This design was run with modified .lib files in place of the original ASAP7 PDK's. Gate delays, capacitances and power were changed (see the excerpt below), so these are not the results of the original ASAP7. The PDK's .lef, .gds and wire RC files are unchanged.

<file path="config.mk">
export PLATFORM = asap7
export DESIGN_NAME = timer_counter_bank
export DESIGN_NICKNAME = d
export VERILOG_FILES = /design/src/rtl/timer_pkg.sv /design/src/rtl/timer_channel.sv /design/src/rtl/timer_counter_bank.sv
export SDC_FILE = /design/constraint.sdc
export NUM_CORES = 1
export LEC_CHECK = 0
export BUFFER_PORTS_ARGS = -buffer_cell BUFx2_ASAP7_75t_R
export CAP_MARGIN = 20
export CELL_PAD_IN_SITES_DETAIL_PLACEMENT = 1
export CELL_PAD_IN_SITES_GLOBAL_PLACEMENT = 1
export CORE_UTILIZATION = 48
export CORNER = TC
export DETAILED_ROUTE_END_ITERATION = 12
export PLACE_DENSITY_LB_ADDON = 0.1
export SETUP_SLACK_MARGIN = 40.0
export SYNTH_ARGS = -nofsm -noshare
export SYNTH_HDL_FRONTEND = slang
export SYNTH_SLANG_ARGS = --single-unit
export TC_NLDM_LIB_FILES = /design/modified/asap7sc7p5t_AO_RVT_TT_nldm_211120.lib /design/modified/asap7sc7p5t_INVBUF_RVT_TT_nldm_220122.lib /design/modified/asap7sc7p5t_OA_RVT_TT_nldm_211120.lib /design/modified/asap7sc7p5t_SIMPLE_RVT_TT_nldm_211120.lib /design/modified/asap7sc7p5t_SEQ_RVT_TT_nldm_220123.lib
</file>
<file path="constraint.sdc">
# times in ps, capacitances in fF
create_clock -name clk -period 480 [get_ports clk]
set_clock_uncertainty 10 [all_clocks]
set_input_delay 0 -clock clk [delete_from_list [all_inputs] [get_ports clk]]
set_output_delay 0 -clock clk [all_outputs]
set_load 0.5 [all_outputs]
</file>
<file path="src/rtl/timer_pkg.sv">
// Shared encodings for the timer/counter bank: modes, register fields and CTRL layout.
package timer_pkg;

  typedef enum logic [1:0] {
    MODE_FREE    = 2'd0,
    MODE_RELOAD  = 2'd1,
    MODE_ONESHOT = 2'd2,
    MODE_HOLD    = 2'd3
  } mode_e;

  localparam logic [1:0] F_TL   = 2'd0;
  localparam logic [1:0] F_TH   = 2'd1;
  localparam logic [1:0] F_CTRL = 2'd2;
  localparam logic [1:0] F_FLAG = 2'd3;

  localparam int unsigned CTRL_MODE_LSB = 0;
  localparam int unsigned CTRL_CT       = 2;
  localparam int unsigned CTRL_GATE     = 3;
  localparam int unsigned CTRL_TR       = 4;

  // Packed so that the struct matches the CTRL byte bits 4:0 directly.
  typedef struct packed {
    logic  tr;
    logic  gate;
    logic  ct;
    mode_e mode;
  } ctrl_t;

endpackage

</file>
<file path="src/rtl/timer_channel.sv">
// One timer/counter channel: input synchronisers, edge detect, mode logic and overflow flag.
module timer_channel
  import timer_pkg::*;
#(
  parameter int unsigned WIDTH = 16
) (
  input  logic             clk,
  input  logic             reset,
  input  logic             tick,
  input  logic             t_pin,
  input  logic             int_pin,
  input  logic             we_tl,
  input  logic             we_th,
  input  logic             we_ctrl,
  input  logic             we_flag,
  input  logic [7:0]       wdata,
  input  logic             tf_clr,
  output logic [7:0]       tl,
  output logic [WIDTH-9:0] th,
  output ctrl_t            ctrl,
  output logic             tf
);

  logic [2:0]       t_sync_q;
  logic [1:0]       int_sync_q;
  logic [7:0]       tl_q, tl_d;
  logic [WIDTH-9:0] th_q, th_d;
  ctrl_t            ctrl_q, ctrl_d;
  logic             tf_q, tf_d;
  logic             fall, run, inc, ovf;
  logic [WIDTH-1:0] count, count_inc;

  // Stage 2 is the synchronised level; stage 3 only serves the falling-edge compare.
  assign fall      = t_sync_q[2] & ~t_sync_q[1];
  assign run       = ctrl_q.tr & (~ctrl_q.gate | int_sync_q[1]);
  assign inc       = run & (ctrl_q.ct ? fall : tick);
  assign count     = {th_q, tl_q};
  assign count_inc = count + WIDTH'(1);

  always_comb begin
    tl_d   = tl_q;
    th_d   = th_q;
    ctrl_d = ctrl_q;
    tf_d   = tf_q;
    ovf    = 1'b0;
    // A register write in the same cycle swallows that cycle's increment.
    if (we_tl || we_th || we_ctrl) begin
      if (we_tl)   tl_d   = wdata;
      if (we_th)   th_d   = wdata[WIDTH-9:0];
      if (we_ctrl) ctrl_d = ctrl_t'(wdata[4:0]);
    end else if (inc) begin
      unique case (ctrl_q.mode)
        MODE_FREE, MODE_ONESHOT: begin
          {th_d, tl_d} = count_inc;
          ovf          = &count;
          if (ovf && ctrl_q.mode == MODE_ONESHOT) ctrl_d.tr = 1'b0;
        end
        MODE_RELOAD: begin
          if (&tl_q) begin
            tl_d = 8'(th_q);
            ovf  = 1'b1;
          end else begin
            tl_d = tl_q + 8'd1;
          end
        end
        default: ;
      endcase
    end
    if (we_flag)     tf_d = wdata[0];
    else if (ovf)    tf_d = 1'b1;
    else if (tf_clr) tf_d = 1'b0;
  end

  always_ff @(posedge clk) begin
    if (reset) begin
      t_sync_q   <= '0;
      int_sync_q <= '0;
      tl_q       <= '0;
      th_q       <= '0;
      ctrl_q     <= '0;
      tf_q       <= 1'b0;
    end else begin
      t_sync_q   <= {t_sync_q[1:0], t_pin};
      int_sync_q <= {int_sync_q[0], int_pin};
      tl_q       <= tl_d;
      th_q       <= th_d;
      ctrl_q     <= ctrl_d;
      tf_q       <= tf_d;
    end
  end

  assign tl   = tl_q;
  assign th   = th_q;
  assign ctrl = ctrl_q;
  assign tf   = tf_q;

endmodule

</file>
<file path="src/rtl/timer_counter_bank.sv">
// Bank of 8051-style timer/counters: shared machine-cycle prescaler, register decode, read mux.
module timer_counter_bank
  import timer_pkg::*;
#(
  parameter int unsigned NUM_TIMERS = 2,
  parameter int unsigned WIDTH      = 16,
  parameter int unsigned PRESCALE   = 12,
  localparam int unsigned AW        = $clog2(NUM_TIMERS) + 2
) (
  input  logic                  clk,
  input  logic                  reset,
  input  logic [NUM_TIMERS-1:0] t_pin,
  input  logic [NUM_TIMERS-1:0] int_pin,
  input  logic                  reg_we,
  input  logic [AW-1:0]         reg_addr,
  input  logic [7:0]            reg_wdata,
  output logic [7:0]            reg_rdata,
  input  logic [NUM_TIMERS-1:0] tf_clr,
  output logic [NUM_TIMERS-1:0] tf,
  output logic [NUM_TIMERS-1:0] tr
);

  localparam int unsigned PW = $clog2(PRESCALE);

  logic [PW-1:0]    pre_q, pre_d;
  logic             tick;
  logic [AW-1:0]    ch_sel;
  logic [1:0]       field;
  logic [7:0]       tl_arr   [NUM_TIMERS];
  logic [WIDTH-9:0] th_arr   [NUM_TIMERS];
  ctrl_t            ctrl_arr [NUM_TIMERS];

  assign tick  = (pre_q == PW'(PRESCALE - 1));
  assign pre_d = tick ? '0 : pre_q + PW'(1);

  always_ff @(posedge clk) begin
    if (reset) pre_q <= '0;
    else       pre_q <= pre_d;
  end

  assign ch_sel = reg_addr >> 2;
  assign field  = reg_addr[1:0];

  // Channel indices past NUM_TIMERS match no instance, so they ignore writes and read 0.
  for (genvar g = 0; g < NUM_TIMERS; g++) begin : g_ch
    logic sel;
    assign sel = reg_we && (ch_sel == AW'(g));

    timer_channel #(
      .WIDTH (WIDTH)
    ) u_channel (
      .clk     (clk),
      .reset   (reset),
      .tick    (tick),
      .t_pin   (t_pin[g]),
      .int_pin (int_pin[g]),
      .we_tl   (sel && field == F_TL),
      .we_th   (sel && field == F_TH),
      .we_ctrl (sel && field == F_CTRL),
      .we_flag (sel && field == F_FLAG),
      .wdata   (reg_wdata),
      .tf_clr  (tf_clr[g]),
      .tl      (tl_arr[g]),
      .th      (th_arr[g]),
      .ctrl    (ctrl_arr[g]),
      .tf      (tf[g])
    );

    assign tr[g] = ctrl_arr[g].tr;
  end

  always_comb begin
    reg_rdata = '0;
    for (int i = 0; i < NUM_TIMERS; i++) begin
      if (ch_sel == AW'(i)) begin
        unique case (field)
          F_TL:    reg_rdata = tl_arr[i];
          F_TH:    reg_rdata = 8'(th_arr[i]);
          F_CTRL:  reg_rdata = {3'b000, ctrl_arr[i]};
          default: reg_rdata = {7'b0, tf[i]};
        endcase
      end
    end
  end

endmodule

</file>
<file path="asap7_excerpts/config.mk">
# Some lines of asap7/config.mk
# A value set with ?= is a default, which the design's own settings replace.
export DONT_USE_CELLS          = *x1p*_ASAP7* *xp*_ASAP7*
export DONT_USE_CELLS          += SDF* ICG*
export IO_PLACER_H             ?= M4
export IO_PLACER_V             ?= M5
export MIN_ROUTING_LAYER       ?= M2
export MIN_CLK_ROUTING_LAYER   ?= M4
export MAX_ROUTING_LAYER       ?= M7
</file>
<file path="asap7_excerpts/tech.lef">
# Some lines of asap7/lef/asap7_tech_1x_201209.lef
LAYER M1
  TYPE ROUTING ;
  DIRECTION VERTICAL ;
  PITCH 0.036 ;
  WIDTH 0.018 ;
END M1
LAYER M2
  TYPE ROUTING ;
  DIRECTION HORIZONTAL ;
  WIDTH 0.018 ;
  PITCH 0.045 0.036 ;
END M2
LAYER M3
  TYPE ROUTING ;
  DIRECTION VERTICAL ;
  PITCH 0.036 ;
  WIDTH 0.018 ;
END M3
LAYER M4
  TYPE ROUTING ;
  DIRECTION HORIZONTAL ;
  PITCH 0.048 ;
  WIDTH 0.024 ;
END M4
LAYER M5
  TYPE ROUTING ;
  DIRECTION VERTICAL ;
  PITCH 0.048 ;
  WIDTH 0.024 ;
END M5
LAYER M6
  TYPE ROUTING ;
  DIRECTION HORIZONTAL ;
  PITCH 0.064 ;
  WIDTH 0.032 ;
END M6
LAYER M7
  TYPE ROUTING ;
  DIRECTION VERTICAL ;
  PITCH 0.064 ;
  WIDTH 0.032 ;
  TYPE ROUTING ;
  DIRECTION VERTICAL ;
END M7
# Some lines of asap7/lef/asap7sc7p5t_28_R_1x_220121a.lef
SITE asap7sc7p5t
  CLASS CORE ;
  SIZE 0.054 BY 0.270 ;
END asap7sc7p5t
</file>
<file path="asap7_excerpts/setRC.tcl">
# Some lines of asap7/setRC.tcl
# Resistance in kohm and capacitance in fF, per um of wire. Final timing uses extracted values instead.
set_layer_rc -layer M2 -resistance 4.62311E-02 -capacitance 1.84542E-01
set_layer_rc -layer M3 -resistance 3.63251E-02 -capacitance 1.53955E-01
set_layer_rc -layer M4 -resistance 2.03083E-02 -capacitance 1.89434E-01
set_layer_rc -layer M5 -resistance 1.93005E-02 -capacitance 1.71593E-01
set_layer_rc -layer M6 -resistance 1.18619E-02 -capacitance 1.76146E-01
set_layer_rc -layer M7 -resistance 1.25311E-02 -capacitance 1.47030E-01
set_wire_rc -signal -resistance 3.23151E-02 -capacitance 1.73323E-01
set_wire_rc -clock -resistance 5.13971E-02 -capacitance 1.44549E-01
</file>
<file path="asap7_excerpts/modified/cells.lib">
/* Modified .lib (not the original ASAP7 values) */
/* An excerpt, not the whole library; the values are the modified ones that the flow read. It holds,
   for a selection of cell families, the type with the most instances after synthesis of the first
   run. Some cells of the worst setup path after layout of the first run are included. Some of that
   path's arcs have their delay table, with only the index points near the path's slews and loads.
   Further tables are examples, with their first few index points only. Units and nominal
   conditions, the same in each file, are given once. Other cells, attributes and tables are
   omitted. */
/* /design/modified/asap7sc7p5t_AO_RVT_TT_nldm_211120.lib (modified) */
library (asap7sc7p5t_AO_RVT_TT_nldm_211120) {
  delay_model : table_lookup;
  capacitive_load_unit (1,ff);
  leakage_power_unit : "1pW";
  time_unit : "1ps";
  voltage_unit : "1V";
  nom_voltage : 0.7;
  lu_table_template (delay_template_7x7_x1) {
    variable_1 : input_net_transition;
    variable_2 : total_output_net_capacitance;
  }
  cell (AO21x1_ASAP7_75t_R) {
    area : 0.08748;
    leakage_power () {
      value : 48.5332;
    }
    pin (Y) {
      direction : output;
      function : "(A1 * A2) + (B)";
    }
    pin (A1) {
      direction : input;
      capacitance : 0.572706;
    }
    pin (A2) {
      direction : input;
      capacitance : 0.587121;
    }
    pin (B) {
      direction : input;
      capacitance : 0.587859;
    }
  }
  cell (AOI211x1_ASAP7_75t_R) {
    area : 0.17496;
    pin (Y) {
      direction : output;
      function : "(!A1 * !B * !C) + (!A2 * !B * !C)";
      timing () {
        related_pin : "A1";
        timing_sense : negative_unate;
        timing_type : combinational;
        cell_rise (delay_template_7x7_x1) {
          index_1 ("5, 10, 20");
          index_2 ("0.72, 1.44");
          values ( \
            "15.8093, 20.8029", \
            "17.3598, 22.3669", \
            "19.9389, 25.0067" \
          );
        }
      }
    }
    pin (A1) {
      direction : input;
      capacitance : 0.845993;
    }
    pin (A2) {
      direction : input;
      capacitance : 0.93221;
    }
    pin (B) {
      direction : input;
      capacitance : 0.907092;
    }
    pin (C) {
      direction : input;
      capacitance : 0.993116;
    }
  }
}
/* /design/modified/asap7sc7p5t_INVBUF_RVT_TT_nldm_220122.lib (modified) */
library (asap7sc7p5t_INVBUF_RVT_TT_nldm_211120) {
  lu_table_template (delay_template_7x7_x1) {
    variable_1 : input_net_transition;
    variable_2 : total_output_net_capacitance;
  }
  cell (BUFx2_ASAP7_75t_R) {
    area : 0.0729;
    leakage_power () {
      value : 83.2199;
    }
    pin (Y) {
      direction : output;
      function : "A";
      timing () {
        related_pin : "A";
        timing_sense : positive_unate;
        timing_type : combinational;
        cell_rise (delay_template_7x7_x1) {
          index_1 ("5, 10, 20, 40");
          index_2 ("1.44, 2.88");
          values ( \
            "23.8233, 28.4876", \
            "26.3241, 30.8904", \
            "30.8687, 35.4658", \
            "38.4044, 43.1456" \
          );
        }
      }
    }
    pin (A) {
      direction : input;
      capacitance : 0.534279;
    }
  }
  cell (INVx1_ASAP7_75t_R) {
    area : 0.04374;
    leakage_power () {
      value : 22.5099;
    }
    pin (Y) {
      direction : output;
      function : "!A";
      timing () {
        related_pin : "A";
        timing_sense : negative_unate;
        timing_type : combinational;
        cell_rise (delay_template_7x7_x1) {
          index_1 ("5, 10, 20");
          index_2 ("0.72, 1.44");
          values ( \
            "6.21643, 8.85712", \
            "7.82942, 10.4543", \
            "10.4339, 13.7417" \
          );
        }
      }
    }
    pin (A) {
      direction : input;
      capacitance : 0.632327;
    }
  }
}
/* /design/modified/asap7sc7p5t_OA_RVT_TT_nldm_211120.lib (modified) */
library (asap7sc7p5t_OA_RVT_TT_nldm_211120) {
  lu_table_template (delay_template_7x7_x1) {
    variable_1 : input_net_transition;
    variable_2 : total_output_net_capacitance;
  }
  power_lut_template (power_template_7x7_x1) {
    variable_1 : input_transition_time;
    variable_2 : total_output_net_capacitance;
  }
  cell (OA211x2_ASAP7_75t_R) {
    area : 0.11664;
    leakage_power () {
      value : 91.8987;
    }
    pin (Y) {
      direction : output;
      function : "(A1 * B * C) + (A2 * B * C)";
      timing () {
        related_pin : "A2";
        timing_sense : positive_unate;
        timing_type : combinational;
        cell_rise (delay_template_7x7_x1) {
          index_1 ("20, 40");
          index_2 ("1.44, 2.88");
          values ( \
            "41.6869, 47.4817", \
            "49.4954, 55.2125" \
          );
        }
      }
      internal_power () {
        related_pin : "C";
        when : "(!A1 * A2 * B)";
        rise_power (power_template_7x7_x1) {
          index_1 ("5, 10, 20");
          index_2 ("1.44, 2.88, 5.76");
          values ( \
            "0.158732, 0.163946, 0.170608", \
            "0.15707, 0.162401, 0.16952", \
            "0.155886, 0.160808, 0.167499" \
          );
        }
      }
    }
    pin (A1) {
      direction : input;
      capacitance : 0.488092;
    }
    pin (A2) {
      direction : input;
      capacitance : 0.516908;
    }
    pin (B) {
      direction : input;
      capacitance : 0.393812;
    }
    pin (C) {
      direction : input;
      capacitance : 0.404454;
    }
  }
}
/* /design/modified/asap7sc7p5t_SIMPLE_RVT_TT_nldm_211120.lib (modified) */
library (asap7sc7p5t_SIMPLE_RVT_TT_nldm_211120) {
  lu_table_template (delay_template_7x7_x1) {
    variable_1 : input_net_transition;
    variable_2 : total_output_net_capacitance;
  }
  power_lut_template (power_template_7x7_x1) {
    variable_1 : input_transition_time;
    variable_2 : total_output_net_capacitance;
  }
  cell (AND2x2_ASAP7_75t_R) {
    area : 0.08748;
    leakage_power () {
      value : 74.893;
    }
    pin (Y) {
      direction : output;
      function : "(A * B)";
      timing () {
        related_pin : "A";
        timing_sense : positive_unate;
        timing_type : combinational;
        cell_rise (delay_template_7x7_x1) {
          index_1 ("5, 10, 20");
          index_2 ("1.44, 2.88");
          values ( \
            "25.7043, 30.4441", \
            "27.3066, 32.0321", \
            "30.3603, 35.0777" \
          );
        }
      }
    }
    pin (A) {
      direction : input;
      capacitance : 0.386661;
    }
    pin (B) {
      direction : input;
      capacitance : 0.421058;
    }
  }
  cell (NAND2x1_ASAP7_75t_R) {
    area : 0.08748;
    leakage_power () {
      value : 49.2672;
    }
    pin (Y) {
      direction : output;
      function : "(!A) + (!B)";
      timing () {
        related_pin : "A";
        timing_sense : negative_unate;
        timing_type : combinational;
        cell_rise (delay_template_7x7_x1) {
          index_1 ("5, 10, 20");
          index_2 ("0.72, 1.44, 2.88");
          values ( \
            "8.30168, 10.673, 15.2982", \
            "9.674, 12.1232, 16.733", \
            "12.6006, 15.0036, 19.6705" \
          );
        }
      }
      internal_power () {
        related_pin : "B";
        rise_power (power_template_7x7_x1) {
          index_1 ("5, 10");
          index_2 ("0.72, 1.44");
          values ( \
            "0.133788, 0.13911", \
            "0.128524, 0.132694" \
          );
        }
      }
    }
    pin (A) {
      direction : input;
      capacitance : 0.960478;
    }
    pin (B) {
      direction : input;
      capacitance : 0.960621;
    }
  }
  cell (NOR2x1_ASAP7_75t_R) {
    area : 0.08748;
    leakage_power () {
      value : 62.3677;
    }
    pin (Y) {
      direction : output;
      function : "(!A * !B)";
      timing () {
        related_pin : "A";
        timing_sense : negative_unate;
        timing_type : combinational;
        cell_rise (delay_template_7x7_x1) {
          index_1 ("5, 10, 20");
          index_2 ("0.72, 1.44");
          values ( \
            "13.2945, 17.3134", \
            "15.4483, 19.4989", \
            "18.8679, 23.3752" \
          );
        }
      }
    }
    pin (A) {
      direction : input;
      capacitance : 0.951292;
    }
    pin (B) {
      direction : input;
      capacitance : 0.966321;
    }
  }
  cell (OR2x2_ASAP7_75t_R) {
    area : 0.08748;
    leakage_power () {
      value : 94.6172;
    }
    pin (Y) {
      direction : output;
      function : "(A) + (B)";
    }
    pin (A) {
      direction : input;
      capacitance : 0.582725;
    }
    pin (B) {
      direction : input;
      capacitance : 0.598879;
    }
  }
  cell (OR4x1_ASAP7_75t_R) {
    area : 0.10206;
    pin (Y) {
      direction : output;
      function : "(A) + (B) + (C) + (D)";
      timing () {
        related_pin : "D";
        timing_sense : positive_unate;
        timing_type : combinational;
        cell_fall (delay_template_7x7_x1) {
          index_1 ("40, 80, 160");
          index_2 ("0.72, 1.44, 2.88, 5.76, 11.52");
          values ( \
            "47.2573, 51.7312, 58.9514, 71.0975, 92.7724", \
            "52.644, 57.2578, 64.7643, 77.1088, 98.9775", \
            "60.2736, 65.1596, 72.9502, 85.6599, 107.864" \
          );
        }
      }
    }
    pin (A) {
      direction : input;
      capacitance : 0.685601;
    }
    pin (B) {
      direction : input;
      capacitance : 0.634633;
    }
    pin (C) {
      direction : input;
      capacitance : 0.629944;
    }
    pin (D) {
      direction : input;
      capacitance : 0.652317;
    }
  }
  cell (OR5x1_ASAP7_75t_R) {
    area : 0.11664;
    pin (Y) {
      direction : output;
      function : "(A) + (B) + (C) + (D) + (E)";
      timing () {
        related_pin : "D";
        timing_sense : positive_unate;
        timing_type : combinational;
        cell_fall (delay_template_7x7_x1) {
          index_1 ("20, 40, 80");
          index_2 ("5.76, 11.52");
          values ( \
            "78.6605, 101.263", \
            "82.5573, 105.174", \
            "89.0218, 111.698" \
          );
        }
      }
    }
    pin (A) {
      direction : input;
      capacitance : 0.59416;
    }
    pin (B) {
      direction : input;
      capacitance : 0.540117;
    }
    pin (C) {
      direction : input;
      capacitance : 0.538207;
    }
    pin (D) {
      direction : input;
      capacitance : 0.538931;
    }
    pin (E) {
      direction : input;
      capacitance : 0.581836;
    }
  }
  cell (XNOR2x2_ASAP7_75t_R) {
    area : 0.16038;
    leakage_power () {
      value : 191.595;
    }
    pin (Y) {
      direction : output;
      function : "(A * B) + (!A * !B)";
      timing () {
        related_pin : "A";
        timing_sense : positive_unate;
        timing_type : combinational;
        when : "B";
        cell_rise (delay_template_7x7_x1) {
          index_1 ("5, 10");
          index_2 ("1.44, 2.88, 5.76");
          values ( \
            "29.2708, 34.2107, 42.6939", \
            "30.8141, 35.7533, 44.2383" \
          );
        }
      }
    }
    pin (A) {
      direction : input;
      capacitance : 1.13801;
    }
    pin (B) {
      direction : input;
      capacitance : 1.10021;
    }
  }
}
/* /design/modified/asap7sc7p5t_SEQ_RVT_TT_nldm_220123.lib (modified) */
library (asap7sc7p5t_SEQ_RVT_TT_nldm_220123) {
  lu_table_template (delay_template_7x7) {
    variable_1 : input_net_transition;
    variable_2 : total_output_net_capacitance;
  }
  power_lut_template (passive_power_template_7x1) {
    variable_1 : input_transition_time;
  }
  cell (DFFHQNx1_ASAP7_75t_R) {
    area : 0.2916;
    leakage_power () {
      value : 110.274;
    }
    pin (QN) {
      direction : output;
      function : "IQN";
      timing () {
        related_pin : "CLK";
        timing_sense : non_unate;
        timing_type : rising_edge;
        cell_fall (delay_template_7x7) {
          index_1 ("20, 40");
          index_2 ("5.76, 11.52");
          values ( \
            "70.2734, 89.2564", \
            "75.4529, 94.45" \
          );
        }
      }
    }
    pin (CLK) {
      direction : input;
      capacitance : 0.379789;
      internal_power () {
        when : "(!D * !QN)";
        fall_power (passive_power_template_7x1) {
          index_1 ("5, 10");
          values ( \
            "0.453331, 0.45062" \
          );
        }
      }
    }
    pin (D) {
      direction : input;
      capacitance : 0.447058;
    }
    ff (IQN,IQNN) {
      clocked_on : "CLK";
      next_state : "!D";
    }
  }
}
</file>
(results with the modified .lib)
# After elaboration in Yosys (flattened, before gate mapping)
# Index checks and enable logic that the tools add are counted.
[word_totals] ff_bits=58 out_inout_bits=12 wordCells=143
[op_classes] add_sub_neg=5 eq_ne=14 n_mux=48 bitwise_logic=12 n_reduce_logical=45
[op_table] op="8-bit two-way mux" n=18
[op_table] op="8-bit case mux with 3 select lines" n=2
[op_table] op="16-bit by 1-bit adder with 16-bit output (second input constant)" n=2
[op_table] op="8-bit case mux with 2 select lines" n=2
[op_table] op="16-bit AND reduction" n=2
[op_table] op="1-bit two-way mux" n=22
[op_table] op="8-bit by 1-bit adder with 8-bit output (second input constant)" n=2
[op_table] op="8-bit AND reduction" n=2
[op_table] op="1-bit logical AND" n=12
[op_table] op="2-bit by 1-bit inequality test with 1-bit output (second input constant)" n=6
[op_table] op="3-bit AND reduction" n=4
[op_table] op="2-bit nonzero test" n=6
[op_table] op="3-bit nonzero test" n=4
[op_table] op="5-bit two-way mux" n=2
[op_table] op="2-bit equality test (second input constant)" n=4
[op_table] op="4-bit AND reduction" n=2
[op_table] op="1-bit AND" n=6
[op_table] op="2-bit by 1-bit equality test with 1-bit output (second input constant)" n=3
[op_table] op="2-bit logical NOT" n=3
[op_table] op="2-bit OR reduction" n=3
[op_table] op="4-bit by 1-bit adder with 4-bit output (second input constant)" n=1
[op_table] op="4-bit equality test (second input constant)" n=1
[op_table] op="1-bit logical OR" n=4
[op_table] op="1-bit NOT" n=4
[op_table] op="other kinds (4)" n=7

# Longest topological paths before layout
# Gate-level depths: netlist of the first run.
[logic_depth] depth_word=8 ltp_mapped=9

# By module
# Synthesis of the first run repeated with hierarchy kept, for this count alone.
[unflattened] hier_cells=510 hier_area_um2=60.580
[modules_own_cells] mod="timer_channel" n_inst=2 cells_each=207 area_each_um2=25.296
[modules_own_cells] mod="timer_counter_bank" n_inst=1 cells_each=96 area_each_um2=9.987

# Least setup slack after synthesis of the first run
# Ideal clock, no wire load.
[synth_path] path_kind="reg-to-reg" start="register g_ch[0].u_channel.tl_q[0]" end="register g_ch[0].u_channel.tl_q[6]" arrival_ps=360.0 required_time_ps=454.0 setup_slack_ps=94.0 stages_incl_launch_ff=8 period_less_slack_ps=386.0 cell_sequence="DFFHQNx1 -> BUFx6f -> OR5x1 -> BUFx6f -> OR4x2 -> OA221x2 -> OR5x1 -> OAI21x1"
[synth_between] elab_chain_cells=5
[synth_rtl] item="from (decl)" line="timer_channel.sv:26" source="logic [7:0] tl_q, tl_d;"
[synth_rtl] item="from (signal assigned)" line="timer_channel.sv:85" source="tl_q <= tl_d;"
[synth_rtl] item="8-bit by 1-bit adder with 8-bit output or 8-bit AND reduction (tied branches)" line="timer_channel.sv:63, timer_channel.sv:59"
[synth_rtl] item="8-bit two-way mux" line="timer_channel.sv:59" source="if (&tl_q) begin"
[synth_rtl] item="8-bit case mux with 2 select lines *" line="timer_channel.sv:52" source="unique case (ctrl_q.mode)"
[synth_rtl] item="8-bit two-way mux *" line="timer_channel.sv:51" source="end else if (inc) begin"
[synth_rtl] item="8-bit two-way mux *" line="timer_channel.sv:47" source="if (we_tl || we_th || we_ctrl) begin"
# Mark *: on every way between the ends. The rest lies on a longest branch, timed or not. The select of a mux whose other input is x is not followed.
# A chain may end at the register's enable or synchronous reset.

# Worst setup path after layout of the first run
[layout_path] start="register g_ch[0].u_channel.tl_q[0]" end="register g_ch[0].u_channel.tf_q"
[layout_between] elab_chain_cells=7
[layout_rtl] item="8-bit AND reduction" line="timer_channel.sv:59"
[layout_rtl] item="1-bit two-way mux" line="timer_channel.sv:59"
[layout_rtl] item="1-bit case mux with 2 select lines *" line="timer_channel.sv:52"
[layout_rtl] item="1-bit two-way mux *" line="timer_channel.sv:51"
[layout_rtl] item="1-bit two-way mux *" line="timer_channel.sv:47"
[layout_rtl] item="1-bit two-way mux" line="timer_channel.sv:70" source="else if (ovf) tf_d = 1'b1;"
[layout_rtl] item="1-bit two-way mux" line="timer_channel.sv:69" source="if (we_flag) tf_d = wdata[0];"
[layout_rtl] item="to (signal assigned)" line="timer_channel.sv:88" source="tf_q <= tf_d;"
[layout_rtl] item="to (decl)" line="timer_channel.sv:29" source="logic tf_q, tf_d;"
# Mark *: on every way between the ends. The rest lies on a longest branch, timed or not.

# Cells and area after synthesis of the first run, for the excerpt's cell types
[synth_cell_usage] cell="DFFHQNx1" n=58 area_um2=16.913
[synth_cell_usage] cell="INVx1" n=48 area_um2=2.100
[synth_cell_usage] cell="BUFx2" n=36 area_um2=2.624
[synth_cell_usage] cell="NAND2x1" n=33 area_um2=2.887
[synth_cell_usage] cell="OA211x2" n=29 area_um2=3.383
[synth_cell_usage] cell="NOR2x1" n=29 area_um2=2.537
[synth_cell_usage] cell="OR2x2" n=28 area_um2=2.449
[synth_cell_usage] cell="AO21x1" n=26 area_um2=2.274
[synth_cell_usage] cell="AND2x2" n=24 area_um2=2.100
[synth_cell_usage] cell="OR4x1" n=18 area_um2=1.837
[synth_cell_usage] cell="OR5x1" n=10 area_um2=1.166
[synth_cell_usage] cell="XNOR2x2" n=8 area_um2=1.283
[synth_cell_usage] cell="AOI211x1" n=7 area_um2=1.225
[synth_cell_usage] cell="other types (24)" n=153 area_um2=18.283
[synth_cell_usage] cell="total" n=507 area_um2=61.061

# Worst setup path after layout of the first run, arc by arc
# With extracted wires. A load is pins plus wire; the timer also models wire resistance, so a delay can differ from the table's value at that load.
[layout_launch] path_kind="reg-to-reg" launch_clock_arrival_ps=87.6
[layout_path_arcs] cell="DFFHQNx1" arc="CLK -> QN" edges="rise -> fall" input_wire_delay_ps=0.0 input_transition_ps=25.0 load_cap_fF=6.18 arc_delay_ps=72.7 t_out_ps=160.3
[layout_path_arcs] cell="OR5x1" arc="D -> Y" edges="fall -> fall" input_wire_delay_ps=0.5 input_transition_ps=52.9 load_cap_fF=9.14 arc_delay_ps=96.9 t_out_ps=257.7
[layout_path_arcs] cell="OR4x1" arc="D -> Y" edges="fall -> fall" input_wire_delay_ps=1.6 input_transition_ps=85.3 load_cap_fF=4.31 arc_delay_ps=71.2 t_out_ps=330.5
[layout_path_arcs] cell="OR4x1" arc="D -> Y" edges="fall -> fall" input_wire_delay_ps=0.3 input_transition_ps=45.1 load_cap_fF=0.90 arc_delay_ps=49.0 t_out_ps=379.9
[layout_path_arcs] cell="AOI211x1" arc="A1 -> Y" edges="fall -> rise" input_wire_delay_ps=0.1 input_transition_ps=17.5 load_cap_fF=1.18 arc_delay_ps=22.5 t_out_ps=402.4
[layout_path_arcs] cell="OA211x2" arc="A2 -> Y" edges="rise -> rise" input_wire_delay_ps=0.2 input_transition_ps=36.5 load_cap_fF=0.74 arc_delay_ps=45.3 t_out_ps=448.0
[layout_path_arcs] cell="BUFx2" arc="A -> Y" edges="rise -> rise" input_wire_delay_ps=0.1 input_transition_ps=18.7 load_cap_fF=0.85 arc_delay_ps=28.3 t_out_ps=476.4
[layout_path_end] arrival_ps=476.5 required_time_ps=547.0 setup_slack_ps=70.5

(results with the modified .lib)
==> impl_metrics.env, run 1 <==
export IMPL_rsz0062_at_grt="no"
export IMPL_synth_area_leaders="DFFHQNx1 (28%), OA211x2 (5.5%), NAND2x1 (4.7%), BUFx2 (4.3%), AO32x1 (4.2%)"
export IMPL_fp_row_count=41
export IMPL_setup_tns_ps=0
export IMPL_postSynthCellCount=507
export IMPL_drv_slew=0
export IMPL_status="finished, final reports clean"
export IMPL_p_comb_frac=0.207
export IMPL_synth_commonest_cells="DFFHQNx1 (58), INVx1 (48), BUFx2 (36)"
export IMPL_crit_path_end_kind="flip-flop"
export IMPL_die_height_um=13.3
export IMPL_cts_root_buf="BUFx4"
export IMPL_fp_dieW_um=13.3
export IMPL_dpl_cell_area_um2=62.9
export IMPL_syn_nets=527
export IMPL_synth_top_cell_area_share=0.277
export IMPL_async_reset_ff_frac=0
export IMPL_floorplan_die_area_um2=176
export IMPL_drt_total_wl_mm=1.67
export IMPL_critPathLaunchType="flip-flop"
export IMPL_grt_usage=0.115
export IMPL_design_power_total_mw=0.274
export IMPL_grt_pass1_wl_mm=2.57
export IMPL_clkPwrFrac=0.350
export IMPL_worst_pin_slew_ps=189
export IMPL_power_density_nw_per_um2=4080
export IMPL_cts_tree="built"
export IMPL_coreArea_um2=124
export IMPL_p_int_mw=0.189
export IMPL_firstDrtPassIters=4
export IMPL_ir_drop_mv=2.67
export IMPL_crit_fanout=11
export IMPL_via_count=5211
export IMPL_yosysTopAreaCell="DFFHQNx1"
export IMPL_setup_viol=0
export IMPL_numCtsBuffers=9
export IMPL_crit_arrival_ps=476
export IMPL_synthToLayoutAreaGrowth_pct=10.2
export IMPL_hpwl_mm=1.17
export IMPL_max_freq_mhz=2440
export IMPL_syn_area_per_cell_um2=0.120
export IMPL_cts_buffer_depth=2
export IMPL_seqPwrFrac=0.444
export IMPL_clock_latency_ps=89
export IMPL_routabilityCongestion=0.554
export IMPL_dr_wl_m4_um=133
export IMPL_synth_xor_area_share=0.0236
export IMPL_synth_seq_cells=58
export IMPL_m3_length_um=851
export IMPL_grt_pass1_vias=4823
export IMPL_grt_max_degree=41
export IMPL_worstRegToRegCells=6
export IMPL_clkTransAtPathRegs_ps=27
export IMPL_port_buffers=31
export IMPL_cts_setup_buffers=0
export IMPL_ys_seq_area_frac=0.277
export IMPL_critical_path_class="flip-flop to flip-flop"
export IMPL_via_per_inst=8.19
export IMPL_critPathRequiredTime_ps=547
export IMPL_synth_flop_cell="DFFHQNx1"
export IMPL_synth_comb_area_leader="compound AO/OA/AOI/OAI gates"
export IMPL_grt_overflow=0
export IMPL_switching_share=0.311
export IMPL_fin_crit_ps=410
export IMPL_initial_core_util=0.491
export IMPL_hold_viol=0
export IMPL_drt_iter0_drc=145
export IMPL_timing_slew_headroom=0.409
export IMPL_yosysMostFrequentCell="DFFHQNx1"
export IMPL_synth_distinct_cells=37
export IMPL_yosys_area_share_simple=0.272
export IMPL_post_route_util=0.541
export IMPL_cts_sinks=58
export IMPL_synth_compound_area_frac=0.339
export IMPL_nNetsFinal=569
export IMPL_antenna_left=0
export IMPL_cap_violations=0
export IMPL_whs_path_depth=5
export IMPL_ios=32
export IMPL_synth_fa_ha_area_frac=0
export IMPL_nFillCells=913
export IMPL_diodes=0
export IMPL_drive_gt1_frac=0.388
export IMPL_p_leak_nw=31.9
export IMPL_ys_warn_count=1
export IMPL_syn_area_um2=61.1
export IMPL_fin_crit_sh=0.853
export IMPL_route_detailed_drc=0
export IMPL_p_sw_mw=0.0854
export IMPL_wl_per_cell_um=2.62
export IMPL_drt_m2_wl_um=634
export IMPL_stdcell_area_um2=67.3
export IMPL_holdCritPathClass="input port to flip-flop"
export IMPL_htree_levels=3
final timing paths:
| kind | from | endpoint | slack [ps] |
|---|---|---|---|
| hold / removal | reg_wdata[0] | g_ch[0].u_channel.th[0] | 4 |
| setup / recovery | g_ch[0].u_channel.tl[0] | g_ch[0].u_channel.tf | 70 |
| setup reg to reg | g_ch[0].u_channel.tl[0] | g_ch[0].u_channel.tf | 70 |
| hold reg to reg | g_ch[1].u_channel.t_sync_q[0] | g_ch[1].u_channel.t_sync_q[1] | 37 |
registers in the layout, indices dropped and copies added (netlist names):
signal	flops
g_ch.u_channel.ctrl	10
g_ch.u_channel.tf	2
g_ch.u_channel.t_sync_q	6
g_ch.u_channel.int_sync_q	4
g_ch.u_channel.th	16
g_ch.u_channel.tl	16
pre_q	4
routing by layer:
metal	vias up	share of wire	track usage
M4	43	0.080	0.0204
M7	-	0	0
M5	0	0.028	0.0334
M3	327	0.51	0.242
M6	0	0	0
M1	1935	-	-
M2	2906	0.38	0.263
cell usage in the layout (no fill, tap or decap), types with 9 or more instances in the layout:
| master | count |
|---|---|
| NOR2x1 | 29 |
| OAI21x1 | 13 |
| AO221x1 | 9 |
| OR3x1 | 28 |
| NAND2x1 | 33 |
| INVx1 | 48 |
| DFFHQNx1 | 58 |
| OR2x2 | 28 |
| OR5x1 | 10 |
| BUFx2 | 70 |
| OA21x2 | 24 |
| AO32x1 | 22 |
| OA211x2 | 29 |
| BUFx4 | 9 |
| OR4x1 | 18 |
| AO22x1 | 9 |
| AO21x1 | 26 |
| AND2x2 | 24 |
repair_timing:
| action | 4_1_cts | 5_1_grt |
|---|---|---|
| endpoints found under the hold margin | 36 | 1 |
| hold buffers | 35 | 1 |
| resized for setup | 0 | 0 |
per-stage QoR:
step	worst slack (ps)	std cells	hold slack, ps
final	70.5	636	3.62
after global routing	56.6	636	0.424
after CTS	73.8	635	1.07
after detailed placement	83.1	584	25.4
after global placement	85.2	584	25.2
after floorplan	94.0	507	1.56
cells by family (layout without fill, tap and decap cells):
kind of cell    after synthesis  after routing
xor+xnor                      9              9
simple gates                182            182
buf+inv                      90            137
compound gates              168            168
flops                        58             58
critical path, cell delays in order, from the launching register on:
cell	delay (ps)
DFFHQNx1	73
OR5x1	97
OR4x1	71
OR4x1	49
AOI211x1	22
OA211x2	45
BUFx2	28
area by class of cell:
| type | count | area, um^2 | area share |
|---|---|---|---|
| multi-input combinational | 359 | 38.7 | 0.576 |
| sequential | 58 | 16.9 | 0.251 |
| timing repair buffer | 73 | 5.41 | 0.0804 |
| tap | 82 | 2.39 | 0.0355 |
| inverter | 48 | 2.10 | 0.0312 |
| clock buffer | 16 | 1.75 | 0.0260 |
power groups by stage:
stage               combinational (mW)  sequential (mW)  clock, mW
CTS                             0.0561            0.122     0.0963
detailed placement              0.0522            0.127          0
floorplan                       0.0434            0.125          0
finish                          0.0567            0.122     0.0959
global placement                0.0521            0.126          0
global route                    0.0593            0.122      0.101
No activity file was read; power rests on OpenSTA's default activity.
==> run 2, diff against run 1 <==
--- a/config.mk
+++ b/config.mk
@@ -5,6 +5,7 @@
 export SDC_FILE = /design/constraint.sdc
 export NUM_CORES = 1
 export LEC_CHECK = 0
+export ABC_AREA = 1
 export BUFFER_PORTS_ARGS = -buffer_cell BUFx2_ASAP7_75t_R
 export CAP_MARGIN = 20
 export CELL_PAD_IN_SITES_DETAIL_PLACEMENT = 1
(results with the modified .lib)
==> run 2 against run 1 <==
Combinational power up 41%. Via count down 0.48%. Critical endpoint unchanged. Sequential share of layout area down 3.8 points. Largest cell class unchanged. Cell area up 18%. Synthesized cell count up 29%. First-iteration DRC count down 28%. Area after synthesis up 16%.
==> impl_metrics.env, run 2 <==
export IMPL_synth_distinct_cells=31
export IMPL_cp_slowest_cell="DFFHQNx1"
export IMPL_grt_overflow=0
export IMPL_hpwl_mm=1.27
export IMPL_grt_usage=0.106
export IMPL_via_count=5186
export IMPL_holdCritPathClass="input port to flip-flop"
export IMPL_critPathRequiredTime_ps=556
export IMPL_cts_tree="built"
export IMPL_multiInputGateArea_um2=44.7
export IMPL_wl_per_cell_um=1.98
export IMPL_cpPeakStageDelay_ps=62
export IMPL_ctsResizeCount=0
export IMPL_ios=32
export IMPL_cp_cell_sequence="INVx1 > NAND2x1 > NOR2x2 > NAND2x1 > INVx2 > NAND2x1 > OAI21x1 > NAND2x1 > AOI21x1 > BUFx2"
export IMPL_cts_setup_buffers=0
export IMPL_syn_area_um2=70.9
export IMPL_yosysMostFrequentCell="NAND2x1"
export IMPL_setup_ws_ps=141
export IMPL_critical_path_class="flip-flop to flip-flop"
export IMPL_synth_flop_cell="DFFHQNx1"
export IMPL_firstDrtPassIters=3
export IMPL_nFillCells=1146
export IMPL_routabilityCongestion=0.567
export IMPL_clock_latency_ps=90
export IMPL_fin_crit_sh=0.705
export IMPL_cts_root_buf="BUFx4"
export IMPL_cts_sinks=58
export IMPL_port_buffers=31
export IMPL_critPathLaunchType="flip-flop"
export IMPL_most_common_layout_cells="NAND2x1 (191), INVx1 (139), BUFx2 (83)"
export IMPL_clkTransAtPathRegs_ps=27
export IMPL_antenna_left=0
export IMPL_die_height_um=14.2
export IMPL_power_density_nw_per_um2=3920
export IMPL_worst_pin_slew_ps=206
export IMPL_hold_viol=0
export IMPL_ir_drop_mv=1.22
export IMPL_synthToLayoutAreaGrowth_pct=11.9
export IMPL_final_common_cell="NAND2x1"
export IMPL_status="finished, final reports clean"
export IMPL_max_freq_mhz=2950
export IMPL_syn_area_per_cell_um2=0.109
export IMPL_crit_path_end_kind="flip-flop"
export IMPL_yosysTopAreaCell="DFFHQNx1"
export IMPL_p_leak_nw=34.8
export IMPL_fp_row_count=44
export IMPL_async_reset_ff_frac=0
export IMPL_setup_tns_ps=0
export IMPL_pre_cts_ws_ps=153
export IMPL_grt_pass1_vias=5181
export IMPL_seqCellArea_um2=16.9
export IMPL_nNetsFinal=748
export IMPL_cp_common_cell="NAND2x1"
export IMPL_grt_pass1_wl_mm=2.60
export IMPL_crit_fanout=6
export IMPL_setup_viol=0
export IMPL_syn_nets=672
export IMPL_crit_arrival_ps=415
export IMPL_cap_violations=0
export IMPL_coreArea_um2=144
export IMPL_ys_warn_count=1
export IMPL_synth_area_leaders="DFFHQNx1 (24%), NAND2x1 (24%), NAND3x1 (12%), INVx1 (8.6%), AOI21x1 (6.2%)"
export IMPL_floorplan_die_area_um2=200
export IMPL_drive_gt1_frac=0.201
export IMPL_drv_slew=0
export IMPL_synth_seq_cells=58
export IMPL_design_power_total_mw=0.312
export IMPL_route_detailed_drc=0
export IMPL_fp_dieW_um=14.2
export IMPL_via_per_inst=6.32
export IMPL_cts_buffer_depth=2
export IMPL_postSynthCellCount=652
export IMPL_grt_max_degree=35
export IMPL_rsz0062_at_grt="no"
export IMPL_r2r_slack_ps=141
export IMPL_ys_seq_area_frac=0.238
export IMPL_drt_iter0_drc=104
export IMPL_numCtsBuffers=9
export IMPL_drt_total_wl_mm=1.63
export IMPL_initial_core_util=0.494
export IMPL_synth_top_cell_area_share=0.238
export IMPL_diodes=0
export IMPL_fin_crit_ps=339
export IMPL_htree_levels=3
export IMPL_synth_commonest_cells="NAND2x1 (191), INVx1 (139), DFFHQNx1 (58)"
export IMPL_timing_slew_headroom=0.356
## run 2: layout make-up
type	instances	share of cell area
Multi-Input combinational cell	421	0.563
Clock buffer	14	0.0219
Timing Repair Buffer	85	0.0784
Sequential cell	58	0.213
Clock inverter	2	0.00184
Inverter	153	0.0891
Tap cell	88	0.0323
## run 2: logic make-up (layout without fill, tap and decap cells)
group	count (synthesis)	count (layout)	share of synthesized area
XOR/XNOR	10	10	0.0226
AO/OA/AOI/OAI	111	111	0.176
AND/OR/NAND/NOR	300	300	0.432
flip-flops	58	58	0.238
buffers and inverters	173	254	0.131
## run 2: through the flow
step / std cells / hold slack (ps) / utilization / cell area [um^2]
2_1_floorplan: 652 / -7.36 / - / 70.9
3_3_place_gp: 753 / 16.9 / 0.513 / 73.7
3_5_place_dp: 753 / 17.6 / 0.513 / 73.7
4_1_cts: 821 / 0.268 / 0.552 / 79.4
5_1_grt: 821 / 1.39 / 0.552 / 79.4
6_report: 821 / 3.06 / 0.552 / 79.4
## run 2: final timing paths
path                            depth (start not counted)                     startpoint                             to
worst max-delay path                                   10        g_ch[0].u_channel.tl[0]           g_ch[0].u_channel.tf
worst min-delay path                                    7                   reg_wdata[5]        g_ch[0].u_channel.tl[5]
worst max register to register                         10        g_ch[0].u_channel.tl[0]           g_ch[0].u_channel.tf
worst min register to register                          1  g_ch[0].u_channel.t_sync_q[1]  g_ch[0].u_channel.t_sync_q[2]
## run 2: worst max-delay path: cells and delay by family, from the launching register on
family | cells | cell delay [ps]
and+or+nand+nor | 5 | 147
buffers and inverters | 3 | 71
DFF | 1 | 62
AOI/OAI and AO/OA | 2 | 41
## run 2: repair_timing
| action | in CTS | in global routing |
|---|---|---|
| hold buffers | 52 | 0 |
| endpoints found under the hold margin | 51 | 0 |
| endpoints found under the setup margin | 0 | 0 |
## run 2: report_power, final
| part | internal [mW] | switching (mW) | leakage, nW |
|---|---|---|---|
| combinational | 0.0266 | 0.0533 | 27.1 |
| clock | 0.0512 | 0.0504 | 1.41 |
| sequential | 0.120 | 0.00987 | 6.21 |
| total | 0.198 | 0.114 | 34.8 |
## run 2: metal layers
layer / GRT usage / vias to the layer above / wire, um
M3: 0.214 / 186 / 784
M6: 0 / 0 / 0
M5: 0.0177 / 0 / 18
M1: - / 2147 / -
M4: 0.0284 / 19 / 122
M2: 0.255 / 2834 / 701
M7: 0 / - / 0
==> run 3, diff against run 2 <==
--- a/config.mk
+++ b/config.mk
@@ -5,12 +5,12 @@
 export SDC_FILE = /design/constraint.sdc
 export NUM_CORES = 1
 export LEC_CHECK = 0
-export ABC_AREA = 1
+export ABC_AREA = 0
 export BUFFER_PORTS_ARGS = -buffer_cell BUFx2_ASAP7_75t_R
 export CAP_MARGIN = 20
 export CELL_PAD_IN_SITES_DETAIL_PLACEMENT = 1
 export CELL_PAD_IN_SITES_GLOBAL_PLACEMENT = 1
-export CORE_UTILIZATION = 48
+export CORE_UTILIZATION = 44
 export CORNER = TC
 export DETAILED_ROUTE_END_ITERATION = 12
 export PLACE_DENSITY_LB_ADDON = 0.1
==> constraint.sdc (replaced) <==
# times in ps, capacitances in fF
create_clock -name clk -period 270 [get_ports clk]
set_clock_uncertainty 10 [all_clocks]
set_input_delay 0 -clock clk [delete_from_list [all_inputs] [get_ports clk]]
set_output_delay 0 -clock clk [all_outputs]
set_load 0.5 [all_outputs]
(results with the modified .lib)
==> run 3 against run 2 <==
Hold slack improved by 2.1 ps. Count of clock-buffer cells in the layout decreased by 1. Sequential share of layout area decreased by 0.53 points. Clock power increased by 67%. Maximum frequency decreased by 1.7%. Via count increased by 12%. The flow now finishes with violations (setup timing). Register-to-register slack got worse by 220 ps. Largest power group unchanged. Critical path type unchanged. Flip-flop and latch count unchanged. Highest routed layer unchanged.
==> impl_metrics.env, run 3 (synthesis results as in run 1) <==
export IMPL_status="finished with violations"
export IMPL_violations="setup timing"
export IMPL_via_count=5834
export IMPL_via_per_inst=7.54
export IMPL_ios=32
export IMPL_htree_levels=3
export IMPL_routabilityCongestion=0.548
export IMPL_power_density_nw_per_um2=6330
export IMPL_fin_crit_ps=344
export IMPL_dr_wl_m4_um=133
export IMPL_drv_slew=0
export IMPL_coreArea_um2=136
export IMPL_fp_row_count=43
export IMPL_setup_viol=44
export IMPL_cap_violations=0
export IMPL_drt_iter0_drc=143
export IMPL_grt_pass1_wl_mm=2.93
export IMPL_grt_overflow=0
export IMPL_floorplan_die_area_um2=190
export IMPL_port_buffers=31
export IMPL_fp_dieW_um=13.8
export IMPL_grt_pass1_vias=5532
export IMPL_grt_usage=0.123
export IMPL_max_freq_mhz=2900
export IMPL_final_common_cell="BUFx3"
export IMPL_crit_path_end_kind="flip-flop"
export IMPL_rsz0062_at_grt="yes"
export IMPL_setup_ws_ps=-74.4
export IMPL_r2r_slack_ps=-74
export IMPL_crit_fanout=6
export IMPL_m3_length_mm=1.01
export IMPL_cts_buffer_depth=2
export IMPL_fin_crit_sh=1.28
export IMPL_grt_max_degree=41
export IMPL_timing_slew_headroom=0.702
export IMPL_numCtsBuffers=9
export IMPL_p_leak_nw=49.4
export IMPL_worst_pin_slew_ps=95.5
export IMPL_clkTransAtPathRegs_ps=28
export IMPL_place_inst=690
export IMPL_drt_m2_wl_um=705
export IMPL_crit_arrival_ps=422
export IMPL_cts_tree="built"
export IMPL_ir_drop_mv=3.18
export IMPL_route_detailed_drc=0
export IMPL_critPathLaunchType="flip-flop"
export IMPL_hold_viol=0
export IMPL_drt_total_wl_mm=1.91
export IMPL_stdcell_count=774
export IMPL_critPathRequiredTime_ps=348
export IMPL_dpl_cell_area_um2=72.5
export IMPL_cts_root_buf="BUFx4"
export IMPL_firstDrtPassIters=4
export IMPL_initial_core_util=0.449
export IMPL_pre_cts_ws_ps=-67.0
export IMPL_hpwl_mm=1.36
export IMPL_clock_latency_ps=91
export IMPL_drive_gt1_frac=0.531
export IMPL_critical_path_class="flip-flop to flip-flop"
export IMPL_diodes=0
export IMPL_holdCritPathClass="input port to flip-flop"
export IMPL_wl_per_cell_um=2.47
export IMPL_antenna_left=0
export IMPL_stdcell_area_um2=81.4
export IMPL_nNetsFinal=703
export IMPL_die_height_um=13.8
export IMPL_synthToLayoutAreaGrowth_pct=33.3
export IMPL_cts_sinks=58
export IMPL_most_common_layout_cells="BUFx3 (112), BUFx2 (67), DFFHQNx1 (58)"
run 3: cell count changes in the layout (fill, tap and decap cells not counted), sizes merged, moves of 25 or more:
cell   delta
OA211    +29
NAND3    -51
NAND2   -166
BUF     +120
AOI21    -31
OR2      +25
INV     -104
run 3: power by group:
part | switching, mW | internal (mW) | leakage, nW
Clock | 0.0917 | 0.0781 | 1.21
Combinational | 0.0703 | 0.0634 | 42.1
Sequential | 0.00519 | 0.207 | 6.16
run 3: worst paths after layout:
| path | from | to | cells after the start |
|---|---|---|---|
| hold / removal | reg_wdata[3] | g_ch[0].u_channel.th[3] | 5 |
| hold reg to reg | g_ch[0].u_channel.int_sync_q[0] | g_ch[0].u_channel.int_sync_q[1] | 1 |
| setup / recovery | g_ch[0].u_channel.tl[1] | g_ch[0].u_channel.th[7] | 6 |
| setup reg to reg | g_ch[0].u_channel.tl[1] | g_ch[0].u_channel.th[7] | 6 |
run 3: cell type report:
cell class	count	area [um^2]
Tap cell	86	2.51
Clock buffer	13	1.49
Fill cell	1059	54.6
Inverter	48	2.14
Clock inverter	3	0.219
Multi-Input combinational cell	360	39.5
Timing Repair Buffer	206	18.7
Sequential cell	58	16.9
run 3: layer usage:
| metal | track usage | vias to the layer above | share of wire |
|---|---|---|---|
| M5 | 0.0389 | 0 | 0.030 |
| M1 | - | 2207 | - |
| M2 | 0.257 | 3248 | 0.37 |
| M3 | 0.275 | 331 | 0.53 |
| M7 | 0 | - | 0 |
| M6 | 0 | 0 | 0 |
| M4 | 0.0197 | 48 | 0.070 |
run 3: what timing repair did:
| item | in CTS | in global routing |
|---|---|---|
| setup buffers | 18 | 6 |
| resized for setup | 38 | 6 |
| hold endpoints to repair | 44 | 1 |
| endpoints found under the setup margin | 44 | 44 |
| gates cloned | 2 | 0 |
| hold buffers | 41 | 1 |
| pin swaps | 32 | 21 |
run 3: worst max-delay path: stages (launching register included):
cell,delay [ps]
DFFHQNx1,54
OR5x1,77
OR4x1,61
BUFx3,39
OA21x2,35
AO21x1,27
AO32x1,36
run 3: per-stage QoR:
step / setup TNS, ps / utilization / hold WS [ps] / power [mW]
3_5_place_dp: -1818 / 0.533 / 25.5 / 0.337
5_1_grt: -2682 / 0.598 / 0.527 / 0.532
6_report: -2358 / 0.598 / 5.13 / 0.516
2_1_floorplan: -2052 / - / 1.56 / 0.300
4_1_cts: -2234 / 0.591 / 0.258 / 0.513
3_3_place_gp: -1734 / 0.533 / 25.2 / 0.336
